Note: the PDK is modified. The flow below ran on ASAP7 with modified .lib files, in which the cells' delays, pin capacitances and power were randomly rescaled. The results are therefore not those of the original ASAP7. The other PDK files (.lef, .gds, wire RC) are unchanged.

**config.mk**
```make
export PLATFORM = asap7
export DESIGN_NAME = fifo_reader_serializer
export DESIGN_NICKNAME = d
export VERILOG_FILES = /design/src/rtl/fifo_reader_serializer.sv
export SDC_FILE = /design/constraint.sdc
export NUM_CORES = 1
export LEC_CHECK = 0
export BUFFER_PORTS_ARGS = -buffer_cell BUFx2_ASAP7_75t_R
export CORE_MARGIN = 2.5
export CORE_UTILIZATION = 35
export CORNER = WC
export CTS_BUF_LIST = BUFx8_ASAP7_75t_R
export DETAILED_ROUTE_END_ITERATION = 10
export GPL_ROUTABILITY_DRIVEN = 0
export PLACE_DENSITY = 0.59
export SLEW_MARGIN = 10
export SYNTH_ARGS = -nofsm -noshare
export SYNTH_HDL_FRONTEND = slang
export SYNTH_SLANG_ARGS = --single-unit
export WC_NLDM_LIB_FILES = /design/modified/asap7sc7p5t_AO_RVT_SS_nldm_211120.lib /design/modified/asap7sc7p5t_INVBUF_RVT_SS_nldm_220122.lib /design/modified/asap7sc7p5t_OA_RVT_SS_nldm_211120.lib /design/modified/asap7sc7p5t_SIMPLE_RVT_SS_nldm_211120.lib /design/modified/asap7sc7p5t_SEQ_RVT_SS_nldm_220123.lib
```
**constraint.sdc**
```tcl
# times in ps, capacitances in fF
create_clock -name CLK -period 503 [get_ports CLK]
set_input_delay 25.15 -clock CLK [delete_from_list [all_inputs] [get_ports CLK]]
set_output_delay 25.15 -clock CLK [all_outputs]
set_load 2 [all_outputs]
```
**src/rtl/fifo_reader_serializer.sv**
```systemverilog
// Pops 32-bit words from the read-data FIFO and streams them MSB byte first
// as a valid/ready byte stream, stopping after a programmed byte count.
module fifo_reader_serializer #(
   parameter int LEN_W = 6
) (
   input  logic             CLK,
   input  logic             RESET,
   input  logic             i_ReaderStart,
   input  logic [LEN_W-1:0] i_RCC_BUFFER_LENGTH,
   input  logic             i_fifo_empty,
   input  logic [31:0]      i_fifo_dout,
   input  logic             i_out_ready,
   output logic             o_Reader_FIFO_rd_en,
   output logic [7:0]       o_serialized_output,
   output logic             o_serialized_output_valid,
   output logic [1:0]       o_Serialize_Counter,
   output logic             o_FIFO_Reader_Done,
   output logic             o_busy
);

   typedef enum logic [2:0] {IDLE, FETCH, WAIT, SHIFT, DONE} state_t;

   state_t           state;
   state_t           state_n;
   logic [31:0]      word;
   logic [31:0]      shifted;
   logic [LEN_W-1:0] remaining;
   logic [1:0]       idx;

   always_ff @(posedge CLK) begin
      if (RESET) begin
         state     <= IDLE;
         word      <= '0;
         remaining <= '0;
         idx       <= '0;
      end else begin
         state <= state_n;
         case (state)
            IDLE: begin
               if (i_ReaderStart) remaining <= i_RCC_BUFFER_LENGTH;
            end
            WAIT: begin
               word <= i_fifo_dout;
               idx  <= '0;
            end
            SHIFT: begin
               if (i_out_ready) begin
                  remaining <= remaining - 1'b1;
                  idx       <= idx + 1'b1;
               end
            end
            default: ;
         endcase
      end
   end

   // idx 0 selects bits [31:24]: shift right by 8*(3-idx)
   assign shifted = word >> {~idx, 3'b000};

   always_comb begin
      state_n                   = state;
      o_Reader_FIFO_rd_en       = 1'b0;
      o_serialized_output       = '0;
      o_serialized_output_valid = 1'b0;
      o_Serialize_Counter       = '0;
      o_FIFO_Reader_Done        = 1'b0;
      case (state)
         IDLE: begin
            if (i_ReaderStart) begin
               if (i_RCC_BUFFER_LENGTH == '0) state_n = DONE;
               else                           state_n = FETCH;
            end
         end
         FETCH: begin
            if (!i_fifo_empty) begin
               o_Reader_FIFO_rd_en = 1'b1;
               state_n             = WAIT;
            end
         end
         WAIT: begin
            state_n = SHIFT;
         end
         SHIFT: begin
            o_serialized_output_valid = 1'b1;
            o_serialized_output       = shifted[7:0];
            o_Serialize_Counter       = idx;
            if (i_out_ready) begin
               if (remaining == LEN_W'(1)) state_n = DONE;
               else if (idx == 2'd3)        state_n = FETCH;
            end
         end
         DONE: begin
            o_FIFO_Reader_Done = 1'b1;
            state_n            = IDLE;
         end
         default: state_n = IDLE;
      endcase
   end

   assign o_busy = (state != IDLE);

endmodule

```
**asap7_excerpts/config.mk**
```make
# Excerpt of asap7/config.mk
# A value set with ?= is a default, which the design's own settings replace.
export DONT_USE_CELLS          = *x1p*_ASAP7* *xp*_ASAP7*
export DONT_USE_CELLS          += SDF* ICG*
export PLACE_DENSITY ?= 0.60
export MIN_ROUTING_LAYER       ?= M2
export MIN_CLK_ROUTING_LAYER   ?= M4
export MAX_ROUTING_LAYER       ?= M7
```
**asap7_excerpts/tech.lef**
```lef
# Excerpt of asap7/lef/asap7_tech_1x_201209.lef
LAYER M1
  TYPE ROUTING ;
  DIRECTION VERTICAL ;
  PITCH 0.036 ;
  WIDTH 0.018 ;
END M1
LAYER M2
  TYPE ROUTING ;
  DIRECTION HORIZONTAL ;
  WIDTH 0.018 ;
  PITCH 0.045 0.036 ;
END M2
LAYER M3
  TYPE ROUTING ;
  DIRECTION VERTICAL ;
  PITCH 0.036 ;
  WIDTH 0.018 ;
END M3
LAYER M4
  TYPE ROUTING ;
  DIRECTION HORIZONTAL ;
  PITCH 0.048 ;
  WIDTH 0.024 ;
END M4
LAYER M5
  TYPE ROUTING ;
  DIRECTION VERTICAL ;
  PITCH 0.048 ;
  WIDTH 0.024 ;
END M5
LAYER M6
  TYPE ROUTING ;
  DIRECTION HORIZONTAL ;
  PITCH 0.064 ;
  WIDTH 0.032 ;
END M6
LAYER M7
  TYPE ROUTING ;
  DIRECTION VERTICAL ;
  PITCH 0.064 ;
  WIDTH 0.032 ;
  TYPE ROUTING ;
  DIRECTION VERTICAL ;
END M7
# Excerpt of asap7/lef/asap7sc7p5t_28_R_1x_220121a.lef
SITE asap7sc7p5t
  CLASS CORE ;
  SIZE 0.054 BY 0.270 ;
END asap7sc7p5t
```
**asap7_excerpts/setRC.tcl**
```tcl
# Excerpt of asap7/setRC.tcl
# Resistance in kohm and capacitance in fF, per um of wire. Final timing uses extracted values instead.
set_layer_rc -layer M2 -resistance 4.62311E-02 -capacitance 1.84542E-01
set_layer_rc -layer M3 -resistance 3.63251E-02 -capacitance 1.53955E-01
set_layer_rc -layer M4 -resistance 2.03083E-02 -capacitance 1.89434E-01
set_layer_rc -layer M5 -resistance 1.93005E-02 -capacitance 1.71593E-01
set_layer_rc -layer M6 -resistance 1.18619E-02 -capacitance 1.76146E-01
set_layer_rc -layer M7 -resistance 1.25311E-02 -capacitance 1.47030E-01
set_wire_rc -signal -resistance 3.23151E-02 -capacitance 1.73323E-01
set_wire_rc -clock -resistance 5.13971E-02 -capacitance 1.44549E-01
```
**asap7_excerpts/modified/cells.lib**
```liberty
/* modified .lib (not the original values) */
/* Excerpt of the modified library that the flow read. It holds, for a selection of cell families,
   the type with the most instances after synthesis (run 1). It also covers part of the worst setup
   path after synthesis (run 1). Some of that path's arcs have their delay table, with only the
   index points near the path's slews and loads. Of an arc's conditions, only those that set its
   delay on the path are kept. The other tables are samples, cut to their first index points. Units
   and nominal conditions, the same in each file, are given once. Other cells, attributes and tables
   are omitted. */
/* /design/modified/asap7sc7p5t_AO_RVT_SS_nldm_211120.lib (modified) */
library (asap7sc7p5t_AO_RVT_SS_nldm_211120) {
  delay_model : table_lookup;
  capacitive_load_unit (1,ff);
  leakage_power_unit : "1pW";
  time_unit : "1ps";
  voltage_unit : "1V";
  nom_voltage : 0.63;
  lu_table_template (delay_template_7x7_x1) {
    variable_1 : input_net_transition;
    variable_2 : total_output_net_capacitance;
  }
  cell (AO21x1_ASAP7_75t_R) {
    area : 0.08748;
    leakage_power () {
      value : 1579.61;
    }
    pin (Y) {
      direction : output;
      function : "(A1 * A2) + (B)";
      timing () {
        related_pin : "A1";
        timing_sense : positive_unate;
        timing_type : combinational;
        cell_rise (delay_template_7x7_x1) {
          index_1 ("5, 10");
          index_2 ("0.72, 1.44");
          values ( \
            "15.4542, 18.7427", \
            "16.245, 19.5355" \
          );
        }
      }
    }
    pin (A1) {
      direction : input;
      capacitance : 0.421895;
    }
    pin (A2) {
      direction : input;
      capacitance : 0.433167;
    }
    pin (B) {
      direction : input;
      capacitance : 0.433896;
    }
  }
}
/* /design/modified/asap7sc7p5t_INVBUF_RVT_SS_nldm_220122.lib (modified) */
library (asap7sc7p5t_INVBUF_RVT_SS_nldm_211120) {
  lu_table_template (delay_template_7x7_x1) {
    variable_1 : input_net_transition;
    variable_2 : total_output_net_capacitance;
  }
  cell (BUFx2_ASAP7_75t_R) {
    area : 0.0729;
    leakage_power () {
      value : 1244.69;
    }
    pin (Y) {
      direction : output;
      function : "A";
    }
    pin (A) {
      direction : input;
      capacitance : 0.54702;
    }
  }
  cell (BUFx5_ASAP7_75t_R) {
    area : 0.11664;
    pin (Y) {
      direction : output;
      function : "A";
      timing () {
        related_pin : "A";
        timing_sense : positive_unate;
        timing_type : combinational;
        cell_rise (delay_template_7x7_x1) {
          index_1 ("10, 20, 40");
          index_2 ("5.76, 11.52");
          values ( \
            "18.8995, 23.3942", \
            "20.9764, 25.3622", \
            "24.9106, 29.3614" \
          );
        }
      }
    }
    pin (A) {
      direction : input;
      capacitance : 0.634515;
    }
  }
  cell (INVx1_ASAP7_75t_R) {
    area : 0.04374;
    leakage_power () {
      value : 707.158;
    }
    pin (Y) {
      direction : output;
      function : "!A";
    }
    pin (A) {
      direction : input;
      capacitance : 0.636643;
    }
  }
  cell (INVx3_ASAP7_75t_R) {
    area : 0.0729;
    pin (Y) {
      direction : output;
      function : "!A";
      timing () {
        related_pin : "A";
        timing_sense : negative_unate;
        timing_type : combinational;
        cell_fall (delay_template_7x7_x1) {
          index_1 ("5, 10, 20");
          index_2 ("2.88, 5.76, 11.52");
          values ( \
            "7.65928, 11.6706, 19.605", \
            "9.16717, 13.1919, 21.1378", \
            "12.2289, 16.4171, 24.3421" \
          );
        }
      }
    }
    pin (A) {
      direction : input;
      capacitance : 1.80639;
    }
  }
}
/* /design/modified/asap7sc7p5t_OA_RVT_SS_nldm_211120.lib (modified) */
library (asap7sc7p5t_OA_RVT_SS_nldm_211120) {
  lu_table_template (delay_template_7x7_x1) {
    variable_1 : input_net_transition;
    variable_2 : total_output_net_capacitance;
  }
  power_lut_template (power_template_7x7_x1) {
    variable_1 : input_transition_time;
    variable_2 : total_output_net_capacitance;
  }
  cell (OA211x2_ASAP7_75t_R) {
    area : 0.11664;
    leakage_power () {
      value : 2469.19;
    }
    pin (Y) {
      direction : output;
      function : "(A1 * B * C) + (A2 * B * C)";
      internal_power () {
        related_pin : "C";
        when : "(!A1 * A2 * B)";
        rise_power (power_template_7x7_x1) {
          index_1 ("5, 10");
          index_2 ("1.44, 2.88, 5.76");
          values ( \
            "0.0879644, 0.0902696, 0.0935472", \
            "0.0875509, 0.0898628, 0.0931708" \
          );
        }
      }
    }
    pin (A1) {
      direction : input;
      capacitance : 0.475144;
    }
    pin (A2) {
      direction : input;
      capacitance : 0.505473;
    }
    pin (B) {
      direction : input;
      capacitance : 0.383189;
    }
    pin (C) {
      direction : input;
      capacitance : 0.393914;
    }
  }
  cell (OA21x2_ASAP7_75t_R) {
    area : 0.10206;
    pin (Y) {
      direction : output;
      function : "(A1 * B) + (A2 * B)";
      timing () {
        related_pin : "B";
        timing_sense : positive_unate;
        timing_type : combinational;
        when : "(A1 * !A2)";
        cell_rise (delay_template_7x7_x1) {
          index_1 ("20, 40");
          index_2 ("1.44, 2.88");
          values ( \
            "21.8476, 25.4397", \
            "24.9163, 28.5063" \
          );
        }
      }
    }
    pin (A1) {
      direction : input;
      capacitance : 0.538655;
    }
    pin (A2) {
      direction : input;
      capacitance : 0.57007;
    }
    pin (B) {
      direction : input;
      capacitance : 0.558188;
    }
  }
}
/* /design/modified/asap7sc7p5t_SIMPLE_RVT_SS_nldm_211120.lib (modified) */
library (asap7sc7p5t_SIMPLE_RVT_SS_nldm_211120) {
  lu_table_template (delay_template_7x7_x1) {
    variable_1 : input_net_transition;
    variable_2 : total_output_net_capacitance;
  }
  power_lut_template (power_template_7x7_x1) {
    variable_1 : input_transition_time;
    variable_2 : total_output_net_capacitance;
  }
  cell (AND4x1_ASAP7_75t_R) {
    area : 0.10206;
    leakage_power () {
      value : 913.044;
    }
    pin (Y) {
      direction : output;
      function : "(A * B * C * D)";
      timing () {
        related_pin : "A";
        timing_sense : positive_unate;
        timing_type : combinational;
        cell_rise (delay_template_7x7_x1) {
          index_1 ("5, 10, 20");
          index_2 ("0.72, 1.44");
          values ( \
            "21.5505, 25.1335", \
            "22.1217, 25.6919", \
            "23.4125, 26.9858" \
          );
        }
      }
    }
    pin (A) {
      direction : input;
      capacitance : 0.669204;
    }
    pin (B) {
      direction : input;
      capacitance : 0.618239;
    }
    pin (C) {
      direction : input;
      capacitance : 0.613844;
    }
    pin (D) {
      direction : input;
      capacitance : 0.637042;
    }
  }
  cell (NAND2x1_ASAP7_75t_R) {
    area : 0.08748;
    leakage_power () {
      value : 866.915;
    }
    pin (Y) {
      direction : output;
      function : "(!A) + (!B)";
      timing () {
        related_pin : "A";
        timing_sense : negative_unate;
        timing_type : combinational;
        cell_rise (delay_template_7x7_x1) {
          index_1 ("5, 10");
          index_2 ("0.72, 1.44, 2.88");
          values ( \
            "10.1145, 13.3216, 19.6008", \
            "11.2254, 14.4601, 20.7654" \
          );
        }
      }
      internal_power () {
        related_pin : "B";
        rise_power (power_template_7x7_x1) {
          index_1 ("5, 10, 20");
          index_2 ("0.72, 1.44");
          values ( \
            "0.154834, 0.159677", \
            "0.148475, 0.154539", \
            "0.143537, 0.146808" \
          );
        }
      }
    }
    pin (A) {
      direction : input;
      capacitance : 0.897152;
    }
    pin (B) {
      direction : input;
      capacitance : 0.896711;
    }
  }
  cell (NOR2x1_ASAP7_75t_R) {
    area : 0.08748;
    leakage_power () {
      value : 1501.31;
    }
    pin (Y) {
      direction : output;
      function : "(!A * !B)";
      timing () {
        related_pin : "A";
        timing_sense : negative_unate;
        timing_type : combinational;
        cell_rise (delay_template_7x7_x1) {
          index_1 ("5, 10, 20");
          index_2 ("0.72, 1.44, 2.88");
          values ( \
            "11.853, 15.8056, 23.6245", \
            "13.2403, 17.2222, 25.0732", \
            "15.6419, 19.6535, 27.5523" \
          );
        }
      }
    }
    pin (A) {
      direction : input;
      capacitance : 1.07183;
    }
    pin (B) {
      direction : input;
      capacitance : 1.08945;
    }
  }
  cell (OR3x1_ASAP7_75t_R) {
    area : 0.08748;
    pin (Y) {
      direction : output;
      function : "(A) + (B) + (C)";
      timing () {
        related_pin : "A";
        timing_sense : positive_unate;
        timing_type : combinational;
        cell_fall (delay_template_7x7_x1) {
          index_1 ("5, 10, 20");
          index_2 ("0.72, 1.44, 2.88");
          values ( \
            "37.0559, 42.1219, 50.4347", \
            "37.7318, 42.816, 51.127", \
            "39.7686, 44.8516, 53.1502" \
          );
        }
      }
    }
    pin (A) {
      direction : input;
      capacitance : 0.565654;
    }
    pin (B) {
      direction : input;
      capacitance : 0.52623;
    }
    pin (C) {
      direction : input;
      capacitance : 0.526767;
    }
  }
  cell (OR4x1_ASAP7_75t_R) {
    area : 0.10206;
    leakage_power () {
      value : 537.134;
    }
    pin (Y) {
      direction : output;
      function : "(A) + (B) + (C) + (D)";
    }
    pin (A) {
      direction : input;
      capacitance : 0.570608;
    }
    pin (B) {
      direction : input;
      capacitance : 0.525176;
    }
    pin (C) {
      direction : input;
      capacitance : 0.521029;
    }
    pin (D) {
      direction : input;
      capacitance : 0.540694;
    }
  }
}
/* /design/modified/asap7sc7p5t_SEQ_RVT_SS_nldm_220123.lib (modified) */
library (asap7sc7p5t_SEQ_RVT_SS_nldm_220123) {
  lu_table_template (delay_template_7x7) {
    variable_1 : input_net_transition;
    variable_2 : total_output_net_capacitance;
  }
  power_lut_template (passive_power_template_7x1) {
    variable_1 : input_transition_time;
  }
  cell (DFFHQNx1_ASAP7_75t_R) {
    area : 0.2916;
    leakage_power () {
      value : 2770.45;
    }
    pin (QN) {
      direction : output;
      function : "IQN";
      timing () {
        related_pin : "CLK";
        timing_sense : non_unate;
        timing_type : rising_edge;
        cell_rise (delay_template_7x7) {
          index_1 ("5, 10, 20");
          index_2 ("0.72, 1.44");
          values ( \
            "39.9582, 44.3901", \
            "41.0063, 45.4352", \
            "43.1408, 47.5668" \
          );
        }
      }
    }
    pin (CLK) {
      direction : input;
      capacitance : 0.437705;
      internal_power () {
        when : "(!D * !QN)";
        fall_power (passive_power_template_7x1) {
          index_1 ("5, 10, 20");
          values ( \
            "0.392633, 0.390803, 0.387239" \
          );
        }
      }
    }
    pin (D) {
      direction : input;
      capacitance : 0.514231;
    }
    ff (IQN,IQNN) {
      clocked_on : "CLK";
      next_state : "!D";
    }
  }
}
```
Results with the modified .lib:
# --- Yosys cells after proc, flatten, opt, wreduce, memory -nomap -nowiden ---
# Cells that the tools add are included.
word_totals:
  ff_bits: 43
  in_bits: 43
  out_inout_bits: 14
  word_cells: 44
classes:
  n_addsub: 2
  eq_ne: 10
  shifts: 1
  muxes: 18
  n_bitwise: 1
  n_reduce_logical: 8
op_table:
  columns: ["operator", "count"]
  rows:
  - ["32-bit by 5-bit right shift with 8-bit output", 1]
  - ["3-bit 2-to-1 mux", 6]
  - ["6-bit 2-to-1 mux", 2]
  - ["3-bit case mux with 4 select lines", 1]
  - ["6-bit case mux with 2 select lines", 1]
  - ["8-bit 2-to-1 mux", 1]
  - ["3-bit by 2-bit == test with 1-bit output (second input constant)", 2]
  - ["6-bit by 1-bit == test with 1-bit output (second input constant)", 1]
  - ["6-bit zero test", 1]
  - ["2-bit inequality test (second input constant)", 3]
  - ["6-bit by 1-bit subtractor with 6-bit output (second input constant)", 1]
  - ["1-bit 2-to-1 mux", 4]
  - ["2-bit 2-to-1 mux", 2]
  - ["2-bit case mux with 2 select lines", 1]
  - ["4-bit AND reduction", 1]
  - ["2-bit nonzero test", 2]
  - ["3-bit by 1-bit == test with 1-bit output (second input constant)", 1]
  - ["3-bit == test (second input constant)", 1]
  - ["3-bit zero test", 1]
  - ["3-bit inequality test (second input constant)", 1]
  - ["3-bit AND reduction", 1]
  - ["3-bit nonzero test", 1]
  - ["2-bit by 1-bit adder with 2-bit output (second input constant)", 1]
  - ["2-bit == test (second input constant)", 1]
  - ["other kinds (2)", 2]

# --- Depth between registers and ports, before layout ---
# Gate-level depths: netlist (run 1).
depth:
  word_depth: 5
  mapped_depth: 7
  mapped_depth_nobuf: 5

# --- Worst setup path after synthesis (run 1) ---
# Ideal clock, no wire load.
synth_path:
  path_kind: "register -> output"
  from: "reg state[2]"
  to: "out o_serialized_output[0]"
  t_arrival_ps: 206.0
  required_time_ps: 477.8
  path_slack_ps: 271.9
  path_stages_with_launch: 8
  n_path_buf: 3
  cell_sequence: "DFFHQNx1 -> BUFx5 -> INVx3 -> OR3x1 -> BUFx2 -> INVx1 -> BUFx2 -> OA21x2"
synth_via:
  elab_chain_len: 2
synth_lines:
  columns: ["item", "line", "source"]
  rows:
  - ["from (decl)", "23", "state_t state;"]
  - ["from (signal assigned)", "37", "state <= state_n;"]
  - ["3-bit by 2-bit == test with 1-bit output", "67", "case (state)"]
  - ["8-bit 2-to-1 mux", "67", null]
  - ["to (decl)", "14", "output logic [7:0] o_serialized_output,"]
# No other way between the ends.

# --- Worst setup path after layout (run 1) ---
layout_path:
  from: "reg state[2]"
  to: "out o_serialized_output[2]"
# The elaborated chain is that of the path after synthesis.

# --- Cells and area after synthesis (run 1), for the excerpt's cell types ---
synth_cell_usage:
  columns: ["cell_type", "count", "area_um2"]
  rows:
  - ["NAND2x1", 56, 4.899]
  - ["OA211x2", 53, 6.182]
  - ["DFFHQNx1", 43, 12.539]
  - ["INVx1", 33, 1.443]
  - ["BUFx2", 21, 1.531]
  - ["OA21x2", 10, 1.021]
  - ["AND4x1", 6, 0.612]
  - ["OR4x1", 5, 0.510]
  - ["AO21x1", 5, 0.437]
  - ["OR3x1", 4, 0.350]
  - ["BUFx5", 2, 0.233]
  - ["NOR2x1", 1, 0.087]
  - ["INVx3", 1, 0.073]
  - ["other types (17)", 39, 5.307]
  - ["all cells", 279, 35.225]

# --- Cell delays on the worst setup path before layout (run 1) ---
# Ideal clock, no wire load.
synth_launch:
  path_kind: "register -> output"
  launch_clock_arrival_ps: 0.0
synth_arcs:
  columns: ["cell_type", "arc", "edge_in_out", "input_transition_ps", "fanout", "output_load_fF", "cell_delay_ps"]
  rows:
  - ["DFFHQNx1", "CLK -> QN", "rise -> rise", 0.0, 1, 0.63, 38.4]
  - ["BUFx5", "A -> Y", "rise -> rise", 15.5, 8, 6.12, 20.3]
  - ["INVx3", "A -> Y", "rise -> fall", 14.4, 8, 4.67, 13.1]
  - ["OR3x1", "A -> Y", "fall -> fall", 15.9, 1, 0.55, 37.7]
  - ["BUFx2", "A -> Y", "fall -> fall", 15.8, 7, 5.04, 22.7]
  - ["INVx1", "A -> Y", "fall -> rise", 17.3, 3, 2.23, 20.6]
  - ["BUFx2", "A -> Y", "rise -> rise", 30.8, 10, 7.06, 28.5]
  - ["OA21x2", "B -> Y", "rise -> rise", 30.0, 1, 2.00, 24.8]
synth_path_end:
  t_arrival_ps: 206.0
  required_time_ps: 477.8
  path_slack_ps: 271.9

Results with the modified .lib:
==> impl_metrics.json, run 1 <==
{
  "status": "finished, final reports clean",
  "tritoncts": "done",
  "initial_core_util_pct": 36.3,
  "first_pass_iters": 2,
  "grtUsageTotal_pct": 4.27,
  "yosys-top-cells-count": "NAND2x1 (56), OA211x2 (53), DFFHQNx1 (43)",
  "post-cts-setup-buffers": 0,
  "hold_class": "input port to flop",
  "power.switching_uw": 61.5,
  "synth_top_flop_cell": "DFFHQNx1",
  "synth-compound-area-share_pct": 31.1,
  "min_period_ps": 399,
  "vdd_drop_max_uv": 1630,
  "fmax_ghz": 2.51,
  "synthAdderAreaFrac_pct": 0,
  "post_cts_resized": 0,
  "clk_path_buf_depth": 2,
  "cp_max_fo": 17,
  "p_per_area_nw_per_um2": 4830,
  "hold_viol_final": 0,
  "power_frac_comb_pct": 24.4,
  "root_buffer": "BUFx8",
  "ios": 57,
  "power_frac_seq_pct": 46.5,
  "async_flop_share_pct": 0,
  "synthSimpleGateAreaFrac_pct": 23.6,
  "rsz0062_at_grt": "false",
  "die_x_um": 15.0,
  "clkSinkCount": 43,
  "clockPowerShare_pct": 29.1,
  "vias": 2691,
  "drtIter0Drc": 65,
  "die_h_um": 15.0,
  "drtAntennaViolNets": 0,
  "slew_violations": 0,
  "clkTransAtPathRegs_ps": 14,
  "synth_seq_area_share_pct": 35.6,
  "postPlaceCellArea_um2": 39.7,
  "worstSkewPairLatency_ps": 36,
  "cts_hold_buf": 0,
  "grt_start_max_net_pins": 65,
  "num-fill-cells": 539,
  "syn2layout_area_growth_pct": 15.9,
  "synth_largest_area_cell": "DFFHQNx1",
  "drive_gt1_share_pct": 45.3,
  "fin_util_pct": 42.1,
  "cp-end-kind": "primary output",
  "timing.setup.tns_ps": 0,
  "cts_buffers": 5,
  "synth.distinct_cells": 30,
  "worst_slew_pin_slew_ps": 190,
  "ys_warn_count": 1,
  "synth_comb_area_leader": "compound AO/OA/AOI/OAI gates",
  "synthTopCellsByArea": "DFFHQNx1 (36%), OA211x2 (18%), NAND2x1 (14%)",
  "crit_arrival_ps": 373,
  "num_rows": 36,
  "maxCapViolations": 0,
  "avgSynthCellArea_um2": 0.126,
  "antennaDiodeCount": 0,
  "netlist_area_um2": 35.2,
  "relSlewSlack_pct": 40.7,
  "synth_fp_nets": 322,
  "avgViaCountPerCell": 6.83,
  "switching_share_pct": 31.2,
  "grt_pass1_vias": 2412,
  "synth_top_area_share_pct": 35.6,
  "finalSetupViolCount": 0,
  "routedWlPerCell_um": 2.11,
  "h-tree-depth": 2,
  "required_ps": 478,
  "multiInputGateArea_um2": 19.3,
  "ys_ff_latch": 43,
  "drc": 0,
  "synth-xor-area-share_pct": 0,
  "period_share_pct": 79.2,
  "die_area_um2": 226,
  "power.internal_uw": 135,
  "ff_latch_area_um2": 12.5,
  "nets": 364,
  "skew_ps": 1.64,
  "core_um2": 97.1,
  "grt_overflow": 0,
  "fin_area_um2": 40.8,
  "synth.most_common_cell": "NAND2x1",
  "syn_inst": 279,
  "port_buffers": 56,
  "grt_pass1_wl_um": 1260,
  "p_leak_nw": 454,
  "cp-start-kind": "flop",
  "drt_wl_total_um": 831,
  "path_class": "flop to primary output",
  "dp_hpwl_um": 615
}
==> area by class of cell <==
cell class                 instances  area share (%)
clock buffer                       5            2.14
sequential                        43            30.7
multi-input combinational        178            47.2
inverter                          34            3.71
clock inverter                     3           0.571
tap                               72            5.14
timing repair buffer              59            10.6
==> power by group through the flow <==
stage	sequential (mW)	clock [mW]	combinational [mW]
4_1_cts	0.0917	0.0584	0.0482
5_1_grt	0.0923	0.0610	0.0510
6_report	0.0917	0.0574	0.0482
2_1_floorplan	0.0909	0	0.0422
3_5_place_dp	0.0932	0	0.0478
3_3_place_gp	0.0933	0	0.0479
==> layout by cell type (no fill, tap or decap), drive strengths merged, types with 5 or more instances in the layout <==
| cell type | count |
|---|---|
| DFFHQN | 43 |
| NAND2 | 56 |
| OA21 | 10 |
| AO21 | 5 |
| OA211 | 53 |
| BUF | 64 |
| OR4 | 5 |
| AND2 | 6 |
| INV | 37 |
| AND4 | 6 |
==> worst paths after layout <==
check	start	to	slack [ps]	cells past startpoint
hold / removal	RESET	remaining[1]	6	2
setup reg to reg	state[2]	remaining[0]	145	5
hold reg to reg	remaining[5]	remaining[5]	47	1
setup / recovery	state[2]	o_serialized_output[2]	104	5
==> registers in the layout (all words and copies together) (netlist names) <==
signal     flops
state          3
remaining      6
word          32
idx            2
==> stage by stage <==
stage | std cells | power [mW] | setup slack (ps) | hold WS, ps
after floorplan | 279 | 0.133 | 272 | 35.7
final | 394 | 0.197 | 104 | 6.49
after global placement | 386 | 0.141 | 146 | 45.0
after global routing | 394 | 0.204 | 89.6 | 7.07
after detailed placement | 386 | 0.141 | 142 | 45.1
after CTS | 394 | 0.198 | 103 | 6.18
==> worst max-delay path, cell delays in order (launching register included) <==
cell and delay (ps):
DFFHQNx1 97, INVx3 36, OR3x1 72, INVx1 78
OA21x2 33, BUFx2 17
==> metal layers <==
metal	track usage, %	up-vias	routed length (um)	share of wire [%]
M7	0	-	0	0
M6	0	0	0	0
M5	1.72	0	47	5.7
M4	3.06	36	106	13
M3	7.08	148	339	41
M2	9.30	1437	337	41
M1	-	1070	-	-
==> kinds of logic after synthesis <==
kind of cell / after synthesis
flops: 43
simple gates: 90
compound gates: 88
buf+inv: 58
No activity file was read; power rests on OpenSTA's default activity.
==> run 2, diff against run 1 <==
==> constraint.sdc (replaced) <==
# times in ps, capacitances in fF
create_clock -name CLK -period 390 [get_ports CLK]
set_input_delay 19.5 -clock CLK [delete_from_list [all_inputs] [get_ports CLK]]
set_output_delay 19.5 -clock CLK [all_outputs]
set_load 2 [all_outputs]
Results with the modified .lib:
==> impl_metrics.json, run 2 (synthesized netlist as in run 1, its figures left out) <==
{
  "status": "finished, final reports clean",
  "mostFrequentLayoutCells": "BUFx2 (59), NAND2x1 (56), OA211x2 (53)",
  "crit_arrival_ps": 324,
  "die_area_um2": 226,
  "fin_area_um2": 40.9,
  "routedWlPerCell_um": 2.08,
  "syn2layout_area_growth_pct": 16.1,
  "drtAntennaViolNets": 0,
  "num-fill-cells": 522,
  "period_share_pct": 88.0,
  "hold_class": "input port to flop",
  "nets": 366,
  "root_buffer": "BUFx8",
  "largest_reg_flops": 32,
  "stdcell_count": 396,
  "grt_overflow": 0,
  "path_class": "flop to primary output",
  "placedCellCount": 388,
  "fin_total_pwr_uw": 251,
  "initial_core_util_pct": 36.3,
  "skew_ps": 1.92,
  "drtIter0Drc": 85,
  "worst_slew_pin_slew_ps": 172,
  "tritoncts": "done",
  "wl_m2_um": 337,
  "die_h_um": 15.0,
  "finalSetupViolCount": 0,
  "clkTransAtPathRegs_ps": 13,
  "cp_max_fo": 14,
  "route.m4.wl_um": 106,
  "reg_top3": "word x32, remaining x6, state x3",
  "vias": 2721,
  "min_period_ps": 343,
  "post-cts-setup-buffers": 0,
  "max_stage_delay_ps": 80,
  "grtUsageTotal_pct": 4.29,
  "drc": 0,
  "hold_viol_final": 0,
  "final_common_cell": "BUFx2",
  "post_cts_resized": 0,
  "timing.setup.tns_ps": 0,
  "num_rows": 36,
  "cp-end-kind": "primary output",
  "slew_violations": 0,
  "cts_hold_buf": 0,
  "h-tree-depth": 2,
  "grt_pass1_vias": 2422,
  "postPlaceCellArea_um2": 39.9,
  "p_per_area_nw_per_um2": 6130,
  "grt_start_max_net_pins": 65,
  "vdd_drop_max_uv": 1710,
  "cp-start-kind": "flop",
  "fmax_ghz": 2.91,
  "regMostFlops": "word",
  "dp_hpwl_um": 612,
  "slowest_stage": "OR3x1",
  "p_leak_nw": 455,
  "cts_buffers": 5,
  "clkSinkCount": 43,
  "rsz0062_at_grt": "false",
  "route.m3.wl_um": 326,
  "first_pass_iters": 2,
  "maxCapViolations": 0,
  "worstSkewPairLatency_ps": 36,
  "drive_gt1_share_pct": 45.1,
  "grt_pass1_wl_um": 1270,
  "relSlewSlack_pct": 46.1,
  "path_cells": "OR3x1, INVx1, OA21x2, BUFx2",
  "die_x_um": 15.0,
  "ios": 57,
  "port_buffers": 56,
  "antennaDiodeCount": 0,
  "drt_wl_total_um": 825,
  "clk_path_buf_depth": 2,
  "avgViaCountPerCell": 6.87,
  "core_um2": 97.1,
  "required_ps": 371
}
run 2: cell count changes in the layout (fill, tap and decap cells not counted):
cell   previous run  this run
BUFx3             1         2
INVx2             0         1
INVx1            33        35
BUFx2            58        59
INVx3             3         1
INVx4             1         0
run 2: routing by layer:
| layer | global-route usage [%] | up-vias | share of wire [%] |
|---|---|---|---|
| M7 | 0 | - | 0 |
| M6 | 0 | 0 | 0 |
| M5 | 1.97 | 0 | 6.7 |
| M4 | 2.59 | 47 | 13 |
| M3 | 6.78 | 159 | 40 |
| M2 | 9.93 | 1441 | 41 |
| M1 | - | 1074 | - |
run 2: layout make-up:
type	count	area [um^2]	area share (%)
Clock buffer	5	0.875	2.14
Inverter	34	1.52	3.71
Tap cell	72	2.10	5.13
Sequential cell	43	12.5	30.6
Clock inverter	3	0.146	0.356
Timing Repair Buffer	61	4.48	10.9
Multi-Input combinational cell	178	19.3	47.1
run 2: worst max-delay path: cells and delay by family (launching register included):
family,cells,cell delay (ps)
buffers and inverters,2,96
AND/OR/NAND/NOR,1,80
flip-flops,1,76
AO/OA/AOI/OAI,1,34
run 2: through the flow:
step | setup WS [ps] | util, % | hold slack [ps]
5_1_grt | 33.5 | 42.1 | 2.14
2_1_floorplan | 165 | - | 30.1
3_3_place_gp | 82.2 | 41.1 | 39.7
6_report | 46.6 | 42.1 | 1.71
4_1_cts | 48.3 | 42.1 | 1.14
3_5_place_dp | 79.7 | 41.1 | 39.4
run 2: worst paths after layout:
path	startpoint	to	slack, ps	depth (start not counted)
hold reg to reg	remaining[5]	remaining[5]	46	1
setup / recovery	state[0]	o_serialized_output[2]	47	4
setup reg to reg	state[0]	remaining[0]	82	4
hold / removal	RESET	remaining[2]	2	2
run 2: where the power goes:
part	switching (mW)	internal, mW
Sequential	0.0112	0.107
Combinational	0.0315	0.0307
Clock	0.0338	0.0363
Total	0.0766	0.174
==> run 3, diff against run 2 <==
--- a/config.mk
+++ b/config.mk
@@ -6,13 +6,12 @@
 export NUM_CORES = 1
 export LEC_CHECK = 0
 export BUFFER_PORTS_ARGS = -buffer_cell BUFx2_ASAP7_75t_R
-export CORE_MARGIN = 2.5
+export CAP_MARGIN = 30
 export CORE_UTILIZATION = 35
 export CORNER = WC
 export CTS_BUF_LIST = BUFx8_ASAP7_75t_R
 export DETAILED_ROUTE_END_ITERATION = 10
 export GPL_ROUTABILITY_DRIVEN = 0
-export PLACE_DENSITY = 0.59
 export SLEW_MARGIN = 10
 export SYNTH_ARGS = -nofsm -noshare
 export SYNTH_HDL_FRONTEND = slang
Results with the modified .lib:
==> impl_metrics.json, run 3 (synthesized netlist as in run 1, its figures left out) <==
{
  "initial_core_util_pct": 36.3,
  "dp_hpwl_um": 531,
  "cp_max_fo": 14,
  "finalSetupViolCount": 0,
  "drive_gt1_share_pct": 45.8,
  "core_um2": 97.1,
  "die_x_um": 12.0,
  "num-fill-cells": 536,
  "largest_reg_flops": 32,
  "slowest_stage": "OR3x1",
  "fmax_ghz": 2.92,
  "stdcell_count": 397,
  "mostFrequentLayoutCells": "BUFx2 (61), NAND2x1 (56), OA211x2 (53)",
  "period_share_pct": 87.8,
  "p_per_area_nw_per_um2": 6210,
  "hold_viol_final": 0,
  "drt_wl_total_um": 748,
  "antennaDiodeCount": 0,
  "cts_hold_buf": 0,
  "die_area_um2": 145,
  "min_period_ps": 342,
  "cp-start-kind": "flop",
  "path_cells": "OR3x1, INVx1, OA21x2, BUFx2",
  "post_cts_resized": 0,
  "status": "finished, final reports clean",
  "placedCellCount": 389,
  "hold_class": "input port to flop",
  "vias": 2680,
  "root_buffer": "BUFx8",
  "h-tree-depth": 2,
  "crit_arrival_ps": 323,
  "drtAntennaViolNets": 0,
  "routedWlPerCell_um": 1.88,
  "clk_path_buf_depth": 2,
  "die_h_um": 12.0,
  "post-cts-setup-buffers": 0,
  "drc": 0,
  "first_pass_iters": 4,
  "worst_slew_pin_slew_ps": 178,
  "fin_total_pwr_uw": 255,
  "rsz0062_at_grt": "false",
  "grt_pass1_vias": 2526,
  "required_ps": 371,
  "regMostFlops": "word",
  "tritoncts": "done",
  "grt_pass1_wl_um": 1220,
  "grtUsageTotal_pct": 6.36,
  "clkSinkCount": 43,
  "max_stage_delay_ps": 79,
  "grt_start_max_net_pins": 65,
  "path_class": "flop to primary output",
  "avgViaCountPerCell": 6.75,
  "syn2layout_area_growth_pct": 16.5,
  "slew_violations": 0,
  "drtIter0Drc": 88,
  "vdd_drop_max_uv": 1910,
  "relSlewSlack_pct": 44.2,
  "cp-end-kind": "primary output",
  "worstSkewPairLatency_ps": 37,
  "clkTransAtPathRegs_ps": 15,
  "crit_buf_inv": 2,
  "final_common_cell": "BUFx2",
  "cts_buffers": 5,
  "ios": 57,
  "reg_top3": "word x32, remaining x6, state x3",
  "num_rows": 36,
  "nets": 367,
  "maxCapViolations": 0,
  "cpLargestDelayFamily": "buffers and inverters",
  "grt_overflow": 0,
  "timing.setup.tns_ps": 0,
  "skew_ps": 2.59,
  "port_buffers": 56,
  "p_leak_nw": 457
}
==> run 3: cell types whose count changed in the layout (fill, tap and decap cells not counted), sizes merged <==
cell,previous run,this run
BUF,66,67
==> run 3: routing by layer <==
| layer | vias up | track usage (%) | share of wire, % | wire length [um] |
|---|---|---|---|---|
| M2 | 1398 | 15.3 | 43 | 323 |
| M3 | 163 | 11.6 | 44 | 327 |
| M6 | 0 | 0 | 0 | 0 |
| M7 | - | 0 | 0 | 0 |
| M4 | 43 | 2.01 | 8.6 | 64 |
| M1 | 1076 | - | - | - |
| M5 | 0 | 2.24 | 4.4 | 33 |
==> run 3: final cells by class <==
type	count	area (um^2)	share of cell area [%]
Timing Repair Buffer	62	4.53	11.0
Sequential cell	43	12.5	30.6
Clock buffer	5	0.875	2.13
Clock inverter	3	0.219	0.533
Multi-Input combinational cell	178	19.3	46.9
Inverter	34	1.52	3.69
Tap cell	72	2.10	5.12
==> run 3: report_power, final <==
part | total (mW) | internal (mW) | leakage, nW | switching, mW
Combinational | 0.0629 | 0.0308 | 343 | 0.0318
Clock | 0.0741 | 0.0371 | 14.1 | 0.0370
Sequential | 0.118 | 0.107 | 99.8 | 0.0109
==> run 3: worst reg2reg max path: stages, from the launching register on <==
cell and delay (ps):
DFFHQNx1 76, OR3x1 79, INVx1 80, OA211x2 40, OA211x2 22
==> run 3: stage by stage <==
step	hold slack, ps	util [%]	cell area, um^2	setup slack, ps
2_1_floorplan	30.1	-	35.2	165
3_3_place_gp	39.3	41.1	39.9	80.5
3_5_place_dp	39.6	41.1	39.9	81.3
4_1_cts	0.620	42.3	41.0	48.2
5_1_grt	1.83	42.3	41.0	36.7
6_report	0.146	42.3	41.0	47.7
==> run 3: worst paths after layout <==
kind	start	to	slack, ps	cells after the start
worst min register to register	remaining[5]	remaining[5]	47	1
worst max-delay path	state[0]	o_serialized_output[6]	48	4
worst min-delay path	RESET	remaining[2]	0.1	2
worst max register to register	state[1]	remaining[0]	84	4
